<file path="config.mk">
export PLATFORM = asap7
export DESIGN_NAME = m2v_coef_reader_flat
export DESIGN_NICKNAME = d
export VERILOG_FILES = /design/src/rtl/m2v_coef_reader_if.sv /design/src/rtl/m2v_coef_reader.sv /design/src/flat_wrapper.sv
export SDC_FILE = /design/constraint.sdc
export NUM_CORES = 2
export LEC_CHECK = 0
export ABC_AREA = 0
export BUFFER_PORTS_ARGS = -buffer_cell BUFx2_ASAP7_75t_R
export CELL_PAD_IN_SITES_DETAIL_PLACEMENT = 1
export CELL_PAD_IN_SITES_GLOBAL_PLACEMENT = 1
export CORE_ASPECT_RATIO = 1.75
export CORE_UTILIZATION = 56
export CORNER = TC
export DETAILED_ROUTE_END_ITERATION = 7
export GPL_ROUTABILITY_DRIVEN = 0
export PLACE_DENSITY_LB_ADDON = 0.1
export SETUP_SLACK_MARGIN = 15.0
export SLEW_MARGIN = 20
export SYNTH_ARGS = -nofsm -noshare
export SYNTH_HDL_FRONTEND = slang
export SYNTH_SLANG_ARGS = --single-unit
export TNS_END_PERCENT = 50
</file>
<file path="constraint.sdc">
# times in ps, capacitances in fF
create_clock -name clk -period 1115 [get_ports clk]
set_clock_uncertainty 20 [all_clocks]
set_input_delay 55.75 -clock clk [delete_from_list [all_inputs] [get_ports clk]]
set_output_delay 55.75 -clock clk [all_outputs]
set_load 1 [all_outputs]
</file>
<file path="src/rtl/m2v_coef_reader_if.sv">
// Coefficient-side and IDCT-side signals of the MPEG-2 coefficient reader.
// The master is the environment: the sequencer, the coefficient source and the IDCT sink.
interface m2v_coef_reader_if #(
   parameter int OUT_W = 12
);
   logic                    ready_coef;
   logic                    block_start;
   logic                    s2_enable;
   logic                    s2_coded;
   logic                    coef_sign;
   logic [11:0]             coef_data;
   logic                    coef_next;
   logic                    out_valid;
   logic                    out_ready;
   logic signed [OUT_W-1:0] out_data;
   logic                    out_last;
   logic                    err_ovf;

   modport master (
      input  ready_coef, coef_next, out_valid, out_data, out_last, err_ovf,
      output block_start, s2_enable, s2_coded, coef_sign, coef_data, out_ready
   );

   modport slave (
      output ready_coef, coef_next, out_valid, out_data, out_last, err_ovf,
      input  block_start, s2_enable, s2_coded, coef_sign, coef_data, out_ready
   );
endinterface

</file>
<file path="src/rtl/m2v_coef_reader.sv">
// Pulls 64 sign-magnitude coefficients per block into a ping-pong buffer.
// Streams each buffered block in raster order to the IDCT over valid/ready.
module m2v_coef_reader #(
   parameter int FETCH_LAT = 2,
   parameter int OUT_W     = 12
) (
   input logic              clk,
   input logic              reset_n,
   input logic              softreset,
   m2v_coef_reader_if.slave bus
);
   localparam int SAT_MAX = (1 <<< (OUT_W - 1)) - 1;
   localparam int SAT_MIN = -(1 <<< (OUT_W - 1));

   typedef enum logic [1:0] {F_IDLE, F_WAIT, F_FETCH, F_COMMIT} fill_t;
   typedef enum logic {D_IDLE, D_SEND} drain_t;

   fill_t                   fill_q, fill_d;
   logic [2:0]              lat_q, lat_d;
   logic [5:0]              idx_q, idx_d;
   logic                    wr_q, wr_d;
   logic                    coef_next_q, coef_next_d;
   logic [1:0]              full_q, full_d;
   logic [1:0]              zero_q, zero_d;
   logic                    err_q, err_d;
   drain_t                  drain_q, drain_d;
   logic                    rd_q, rd_d;
   logic [5:0]              cnt_q, cnt_d;
   logic                    out_valid_q, out_valid_d;
   logic                    out_last_q, out_last_d;
   logic signed [OUT_W-1:0] out_data_q, out_data_d;

   logic signed [OUT_W-1:0] mem [0:127];

   logic       ready_coef;
   logic [1:0] commit_mask, set_mask, clr_mask, full_now, zero_now;
   logic       set_zero;
   logic       load;
   logic       ld_bank;
   logic [5:0] ld_idx;

   function automatic logic signed [OUT_W-1:0] sat_coef(input logic sign, input logic [11:0] mag);
      logic signed [31:0] v;
      v = $signed({20'd0, mag});
      if (sign) v = -v;
      if (v > SAT_MAX) v = SAT_MAX;
      else if (v < SAT_MIN) v = SAT_MIN;
      return v[OUT_W-1:0];
   endfunction

   assign ready_coef  = (fill_q == F_IDLE) && !full_q[wr_q];
   assign commit_mask = (fill_q == F_COMMIT) ? (2'b01 << wr_q) : 2'b00;
   // A bank committing this cycle is visible to the drain at once, saving a cycle of latency.
   assign full_now    = full_q | commit_mask;
   assign zero_now    = zero_q & ~commit_mask;

   always_comb begin
      fill_d      = fill_q;
      lat_d       = lat_q;
      idx_d       = idx_q;
      wr_d        = wr_q;
      coef_next_d = coef_next_q;
      err_d       = err_q;
      set_mask    = 2'b00;
      set_zero    = 1'b0;
      if (bus.block_start && !ready_coef) err_d = 1'b1;
      case (fill_q)
         F_IDLE: if (bus.block_start && ready_coef && bus.s2_enable) begin
            if (!bus.s2_coded) begin
               set_mask = 2'b01 << wr_q;
               set_zero = 1'b1;
               wr_d     = ~wr_q;
            end else if (FETCH_LAT == 1) begin
               fill_d      = F_FETCH;
               coef_next_d = 1'b1;
               idx_d       = '0;
            end else begin
               fill_d = F_WAIT;
               lat_d  = 3'(FETCH_LAT - 1);
            end
         end
         F_WAIT: begin
            lat_d = lat_q - 3'd1;
            if (lat_q == 3'd1) begin
               fill_d      = F_FETCH;
               coef_next_d = 1'b1;
               idx_d       = '0;
            end
         end
         F_FETCH: begin
            idx_d = idx_q + 6'd1;
            if (idx_q == 6'd63) begin
               fill_d      = F_COMMIT;
               coef_next_d = 1'b0;
            end
         end
         F_COMMIT: begin
            set_mask = commit_mask;
            wr_d     = ~wr_q;
            fill_d   = F_IDLE;
         end
         default: fill_d = F_IDLE;
      endcase
   end

   always_comb begin
      drain_d     = drain_q;
      rd_d        = rd_q;
      cnt_d       = cnt_q;
      out_valid_d = out_valid_q;
      out_last_d  = out_last_q;
      clr_mask    = 2'b00;
      load        = 1'b0;
      ld_bank     = rd_q;
      ld_idx      = '0;
      case (drain_q)
         D_IDLE: if (full_now[rd_q]) begin
            load    = 1'b1;
            cnt_d   = '0;
            drain_d = D_SEND;
         end
         D_SEND: if (bus.out_ready) begin
            if (cnt_q == 6'd63) begin
               clr_mask = 2'b01 << rd_q;
               rd_d     = ~rd_q;
               cnt_d    = '0;
               if (full_now[~rd_q]) begin
                  load    = 1'b1;
                  ld_bank = ~rd_q;
               end else begin
                  drain_d     = D_IDLE;
                  out_valid_d = 1'b0;
                  out_last_d  = 1'b0;
               end
            end else begin
               load   = 1'b1;
               ld_idx = cnt_q + 6'd1;
               cnt_d  = cnt_q + 6'd1;
            end
         end
         default: drain_d = D_IDLE;
      endcase
      // Registered RAM read: the next beat is fetched while the current one is presented.
      out_data_d = out_data_q;
      if (load) begin
         out_valid_d = 1'b1;
         out_last_d  = (ld_idx == 6'd63);
         out_data_d  = zero_now[ld_bank] ? '0 : mem[{ld_bank, ld_idx}];
      end
   end

   assign full_d = (full_q | set_mask) & ~clr_mask;
   assign zero_d = set_zero ? (zero_q | set_mask) : (zero_q & ~set_mask);

   always_ff @(posedge clk) begin
      if (coef_next_q) mem[{wr_q, idx_q}] <= sat_coef(bus.coef_sign, bus.coef_data);
   end

   always_ff @(posedge clk or negedge reset_n) begin
      if (!reset_n) begin
         fill_q <= F_IDLE;  lat_q <= '0;  idx_q <= '0;  wr_q <= 1'b0;
         coef_next_q <= 1'b0;  full_q <= '0;  zero_q <= '0;  err_q <= 1'b0;
         drain_q <= D_IDLE;  rd_q <= 1'b0;  cnt_q <= '0;
         out_valid_q <= 1'b0;  out_last_q <= 1'b0;  out_data_q <= '0;
      end else if (softreset) begin
         fill_q <= F_IDLE;  lat_q <= '0;  idx_q <= '0;  wr_q <= 1'b0;
         coef_next_q <= 1'b0;  full_q <= '0;  zero_q <= '0;  err_q <= 1'b0;
         drain_q <= D_IDLE;  rd_q <= 1'b0;  cnt_q <= '0;
         out_valid_q <= 1'b0;  out_last_q <= 1'b0;  out_data_q <= '0;
      end else begin
         fill_q <= fill_d;  lat_q <= lat_d;  idx_q <= idx_d;  wr_q <= wr_d;
         coef_next_q <= coef_next_d;  full_q <= full_d;  zero_q <= zero_d;  err_q <= err_d;
         drain_q <= drain_d;  rd_q <= rd_d;  cnt_q <= cnt_d;
         out_valid_q <= out_valid_d;  out_last_q <= out_last_d;  out_data_q <= out_data_d;
      end
   end

   assign bus.ready_coef = ready_coef;
   assign bus.coef_next  = coef_next_q;
   assign bus.out_valid  = out_valid_q;
   assign bus.out_data   = out_data_q;
   assign bus.out_last   = out_last_q;
   assign bus.err_ovf    = err_q;
endmodule
</file>
<file path="src/flat_wrapper.sv">
// flat-port wrapper written by rule: the top's interface ports become plain ports
module m2v_coef_reader_flat 
#(
   parameter int FETCH_LAT = 2,
   parameter int OUT_W     = 12
)
  (clk, reset_n, softreset, bus_ready_coef, bus_coef_next, bus_out_valid, bus_out_data, bus_out_last, bus_err_ovf, bus_block_start, bus_s2_enable, bus_s2_coded, bus_coef_sign, bus_coef_data, bus_out_ready);
  m2v_coef_reader_if #(.OUT_W(OUT_W)) bus_i ();
  input logic clk;
  input logic reset_n;
  input logic softreset;
  output wire logic [$bits(bus_i.ready_coef)-1:0] bus_ready_coef;
  output wire logic [$bits(bus_i.coef_next)-1:0] bus_coef_next;
  output wire logic [$bits(bus_i.out_valid)-1:0] bus_out_valid;
  output wire logic [$bits(bus_i.out_data)-1:0] bus_out_data;
  output wire logic [$bits(bus_i.out_last)-1:0] bus_out_last;
  output wire logic [$bits(bus_i.err_ovf)-1:0] bus_err_ovf;
  input wire logic [$bits(bus_i.block_start)-1:0] bus_block_start;
  input wire logic [$bits(bus_i.s2_enable)-1:0] bus_s2_enable;
  input wire logic [$bits(bus_i.s2_coded)-1:0] bus_s2_coded;
  input wire logic [$bits(bus_i.coef_sign)-1:0] bus_coef_sign;
  input wire logic [$bits(bus_i.coef_data)-1:0] bus_coef_data;
  input wire logic [$bits(bus_i.out_ready)-1:0] bus_out_ready;
  assign bus_ready_coef = bus_i.ready_coef;
  assign bus_coef_next = bus_i.coef_next;
  assign bus_out_valid = bus_i.out_valid;
  assign bus_out_data = bus_i.out_data;
  assign bus_out_last = bus_i.out_last;
  assign bus_err_ovf = bus_i.err_ovf;
  assign bus_i.block_start = bus_block_start;
  assign bus_i.s2_enable = bus_s2_enable;
  assign bus_i.s2_coded = bus_s2_coded;
  assign bus_i.coef_sign = bus_coef_sign;
  assign bus_i.coef_data = bus_coef_data;
  assign bus_i.out_ready = bus_out_ready;
  m2v_coef_reader #(.FETCH_LAT(FETCH_LAT), .OUT_W(OUT_W)) u_core (.clk(clk), .reset_n(reset_n), .softreset(softreset), .bus(bus_i));
endmodule
</file>
### Word level (Yosys, flattened, before mapping)

Memory sizes are Yosys's and may differ from the RTL's.
Index checks and enable logic that the tools add are counted.
W data, S select, Z words.

| word-level totals | value |
|---|---|
| memories | 1 |
| flip-flop bits (word level) | 40 |
| word-level logic and storage cells | 165 |
| output and inout port bits | 17 |
| bits in latches | 0 |
| memory bits (writable) | 1536 |
| ROM bits | 0 |
| bits of input ports | 20 |

Memory list:

| name | depth | width | read ports | clocked after Yosys merged registers in | wr ports | line | text |
|---|---|---|---|---|---|---|---|
| u_core.mem | 128 | 12 | 1 | 0 | 1 | m2v_coef_reader.sv:33 | `logic signed [OUT_W-1:0] mem [0:127];` |

| operators by class | value |
|---|---|
| $add $sub $neg | 4 |
| divide/modulo/power cells | 0 |
| multipliers | 0 |
| shift operators | 2 |
| eq/ne operators | 15 |
| multiplexer cells | 85 |
| reductions and logical operators | 26 |
| $lt $le $gt $ge | 6 |
| bitwise gates (word level) | 12 |

Operators by type and width:

| cell | count |
|---|---|
| $mux W12 | 6 |
| $mux W32 | 2 |
| $mux W6 | 8 |
| $mux W1 | 43 |
| $gt A32 B12 Y1 const B | 1 |
| $lt A32 B12 Y1 const B | 1 |
| $neg A12 Y32 | 1 |
| $mux W2 | 14 |
| $pmux W6 S2 | 2 |
| $eq A6 B6 Y1 const B | 3 |
| $reduce_bool A3 Y1 | 6 |
| $add A6 B1 Y6 const B | 2 |
| $ne A3 B2 Y1 const B | 4 |
| $ne A3 B3 Y1 const B | 4 |
| $reduce_and A3 Y1 | 4 |
| $reduce_bool A2 Y1 | 5 |
| $mux W3 | 3 |
| $lt A1 B2 Y1 const B | 4 |
| $pmux W1 S2 | 4 |
| $pmux W2 S4 | 1 |
| $reduce_and A4 Y1 | 2 |
| $and A2 B2 Y2 | 3 |
| $not A2 Y2 | 3 |
| $or A2 B2 Y2 | 3 |
| 12 further kinds | 21 |

### Longest topological paths before layout

| logic depth | value |
|---|---|
| depth in word-level cells | 14 |
| mapped depth | 13 |
| gate-level depth less buffers | 9 |

### Worst setup path after synthesis

Ideal clock, no wire load.

| timing path | value |
|---|---|
| kind | register to register |
| start | register u_core.cnt_q[0] |
| end | register u_core.out_data_q[7] (netlist: u_core.bus.out_data[7]) |
| library setup time | 27.7 ps |
| required time | 1067.3 ps |
| slack | 665.1 ps |
| stages on the path, launching flop included | 13 |
| arrival time | 402.2 ps |
| period minus slack after synthesis | 449.9 ps |
| path through | DFFASRHQNx1 -> BUFx6f -> OR3x1 -> BUFx3 -> AND4x2 -> BUFx3 -> BUFx2 -> BUFx2 -> AO21x1 -> OA211x2 -> OR3x1 -> AO32x1 -> OAI21x1 |

| between the ends | value |
|---|---|
| cells in the longest elaborated chain, start to end | 9 |
| elaborated cells between the ends (all ways) | 18 |

Ends and longest elaborated chain:

| item | line | text |
|---|---|---|
| start, declared | m2v_coef_reader.sv:28 | `logic [5:0] cnt_q, cnt_d;` |
| start signal, assigned | m2v_coef_reader.sv:173 | `drain_q <= drain_d; rd_q <= rd_d; cnt_q <= cnt_d;` |
| branches (longest 9 deep; another with $mem_v2 Z128 W12) | n/a |  |
| end signal, assigned | m2v_coef_reader.sv:174 | `out_valid_q <= out_valid_d; out_last_q <= out_last_d; out_data_q <= out_data_d;` |
| end, declared | m2v_coef_reader.sv:31 | `logic signed [OUT_W-1:0] out_data_q, out_data_d;` |

Parallel ways; which one is timed is not known. The select of a mux whose other input is x is not followed.
A chain may end at the register's enable or synchronous reset.

### Final worst setup path

| timing path | value |
|---|---|
| start | register u_core.drain_q |
| end | register u_core.out_data_q[5] (netlist: u_core.bus.out_data[5]) |

| between the ends | value |
|---|---|
| cells in the longest elaborated chain, start to end | 6 |
| elaborated cells between the ends (all ways) | 11 |

Ends and longest elaborated chain:

| item | line | text |
|---|---|---|
| start, declared | m2v_coef_reader.sv:26 | `drain_t drain_q, drain_d;` |
| start signal, assigned | m2v_coef_reader.sv:173 |  |
| branches (longest 6 deep; another with $mem_v2 Z128 W12) | n/a |  |

Parallel ways; which one is timed is not known. The select of a mux whose other input is x is not followed.

==> flow_summary.ini <==
[outcome]
status = completed

[detailed_routing]
detail_route.wl_per_cell_um = 3.86
via_per_inst = 9.33
drc_errors = 0
firstDrtPassIters = 4
num_vias = 75900
antenna_left = 0
drt-initial-drc-count = 1581
routed_wl_mm = 31.4

[global_routing]
use_m3_pct = 40.8
top_usage_layer = M3
grtUsageTotal_pct = 17.4
grt_pass1_vias = 67400
m4_usage_pct = 3.05
grt-ovfl-total = 0
grt_max_degree = 149
gr-usage-m2_pct = 36.0
grt_pass1_wl_mm = 44.1

[synthesis]
synth_top_area_share_pct = 42.0
postSynth.asyncResetShare_pct = 2.54
synth-compound-area-share_pct = 28.3
synth_warnings = 1
yosys-top-cells-count = NAND2x1, OA21x2, DFFHQNx1, BUFx2, AO21x1
yosys-top-cells-area = DFFHQNx1, OA21x2, NAND2x1, BUFx2, AO21x1
synth_top_area_cell = DFFHQNx1
ys_ff_latch = 1576
synth-main-ff-cell = DFFHQNx1
netlist_instances = 7912
yosys.area_share.xor_xnor_pct = 0.242
synth.most_common_cell = NAND2x1
ys_types = 42
synth_comb_area_leader = compound AO/OA/AOI/OAI gates
syn-cell-area_mm2 = 0.00107
avgSynthCellArea_um2 = 0.135
synthSimpleGateAreaFrac_pct = 22.2
synthAdderAreaFrac_pct = 0
seq_area_frac_synth_pct = 43.4

[cells_and_area]
seqCellArea_um2 = 463
post-route-util_pct = 58.4
drive_gt1_share_pct = 39.3
nets = 7555
instances_no_fill = 8129
diodes = 0
fill_cells = 12600
multi_input_area_um2 = 542
area_growth_pct = 3.79
final_area_mm2 = 0.00111

[setup_path]
end_kind = flop
critPathMaxStageDelay_ps = 127
startpoint_type = flop
cp_slowest_cell = DFFASRHQNx1
regToRegSetupSlack_ps = 192
endpoint = u_core.bus.out_data[5]
path_max_fanout = 48
critical_path.top_delay_family = buffers and inverters
r2r-start = u_core.drain_q
reg2reg_depth = 12
path_class = flop to flop
required_ps = 1174
path_depth = 12
crit_chain = INVx2 -> AND2x2 -> BUFx6f -> BUFx24 -> BUFx24 -> AO21x1 -> AND5x1 -> AO221x1 -> OR4x1 -> OA211x2 -> OR3x1 -> NAND3x1
worst_ep_arrival_time_ps = 981
reg2reg_to = u_core.bus.out_data[5]
cp-startpoint = u_core.drain_q
cpMostUsedCell = BUFx24
critical_path_buf_inv_count = 4

[place]
dpl-instance-area_mm2 = 0.00104
dpl.hpwl_mm = 19.7
io_buffers = 36
numPlacedInstances = 7858

[worst_hold_path]
hold_class = primary input to async pin

[power]
p_int_mw = 2.75
switching_share_pct = 25.0
total_power_mw = 3.67
comb_power_share_pct = 13.7
ir_worst_vdd_mv = 2.04
p_switching_mw = 0.919
p_leak_nw = 1190
seqPwrFrac_pct = 48.1
clock_power_share_pct = 38.2
power-per-cell-area_mw_per_mm2 = 3310

[cts]
ctsResizeCount = 0
cts_setup_buffers = 0
path_clk_slew_ps = 18
clockRootBuffer = BUFx16f
htreeDepth = 3
clock-sinks = 1576
clock_latency_ps = 105
cts_buffers = 76
cts_tree = done
cts.path.max_buffers = 3

[timing]
setup_tns_ps = 0
slew_viol_final = 0
min_period_ps = 923
timing.fmax_mhz = 1080
setup_viol = 0
rsz0062_at_grt = no
max_slew_margin_pct = 6.88
hold_viol = 0
min_period_over_period_pct = 82.7
tightest_slew_ps = 298

[die]
die_h_um = 59.7
initial_core_util_pct = 56.3
io_pins = 37
core_region_area_mm2 = 0.00189
die_area_mm2 = 0.00209
fp-row-count = 213
die_x_um = 35.0

[run]
maxCapViolCount = 0
-- cell usage in the layout (no fill, tap or decap), types with 131 or more instances in the layout --
master / netlist / layout
OR3x1: 131 / 131
OA211x2: 217 / 217
AND3x1: 148 / 148
AO221x1: 134 / 134
AO21x1: 504 / 494
BUFx6f: 6 / 173
OA21x2: 1613 / 1613
OA22x2: 131 / 131
AND2x2: 435 / 435
NAND2x1: 1681 / 1681
DFFHQNx1: 1536 / 1536
-- flip-flops by register name (all words and copies together), names as in the netlist, 2 cells and up --
name	flops
u_core.mem	1536
u_core.zero_q	2
u_core.idx_q	6
u_core.bus.out_data	12
u_core.full_q	2
u_core.lat_q	3
u_core.cnt_q	6
u_core.fill_q	2
-- per-stage QoR --
step	hold WS, ps	setup WS (ps)
finish	19.8	192
global route	16.0	205
CTS	2.84	256
detailed placement	33.0	260
global placement	32.6	231
floorplan	14.6	665
-- per-layer routing --
metal | vias to the layer above | share of wire, % | routed length [um]
M4 | 509 | 9.4 | 2970
M3 | 4605 | 54 | 17100
M1 | 26500 | - | -
M2 | 44200 | 33 | 10200
M7 | - | 0.057 | 18
M6 | 4 | 0.073 | 23
M5 | 25 | 3.4 | 1080
-- worst min path at each step --
| stage | start | endpoint | slack [ps] |
|---|---|---|---|
| floorplan | reset_n | u_core.bus.coef_next | 15 |
| detailed placement | u_core.mem[52][2] | u_core.mem[52][2] | 33 |
| finish | reset_n | u_core.bus.err_ovf | 20 |
| CTS | bus_coef_data[10] | u_core.mem[23][10] | 3 |
| global placement | u_core.mem[52][2] | u_core.mem[52][2] | 33 |
| global route | bus_coef_data[10] | u_core.mem[18][10] | 16 |
-- worst register-to-register path, stage by stage (launching register included) --
cell	delay (ps)
DFFASRHQNx1	127
INVx2	114
AND2x2	134
BUFx6f	78
BUFx24	41
BUFx24	111
AO21x1	55
AND5x1	25
AO221x1	37
OR4x1	55
OA211x2	49
OR3x1	34
NAND3x1	17
-- power by group through the flow --
stage | registers (mW) | logic (mW) | clock network (mW)
2_1_floorplan | 1.81 | 0.407 | 0
3_3_place_gp | 1.82 | 0.485 | 0
3_5_place_dp | 1.82 | 0.490 | 0
4_1_cts | 1.77 | 0.492 | 1.40
5_1_grt | 1.76 | 0.516 | 1.44
6_report | 1.76 | 0.504 | 1.40
-- logic make-up (layout without fill, tap and decap cells) --
| group | Yosys count | count (layout) |
|---|---|---|
| AOI/OAI and AO/OA | 2800 | 2800 |
| xor gates and xnor gates | 16 | 16 |
| other | 1 | 40 |
| DFF | 1576 | 1576 |
| and+or+nand+nor | 2660 | 2660 |
| buffers and inverters | 859 | 504 |
-- final cells by class --
class,count,share of cell area (%)
clock buffer,116,3.57
clock inverter,23,0.245
inverter,65,0.261
multi-input combinational,5476,48.9
sequential,1576,41.8
tap,533,1.40
tie,40,0.158
timing repair buffer,300,3.60
-- repair_timing --
item                                    in CTS  in global routing
hold buffers                                11                  0
endpoints found under the setup margin       0                  0
hold endpoints to repair                    48                  0
Power figures use the tool's default switching activity.
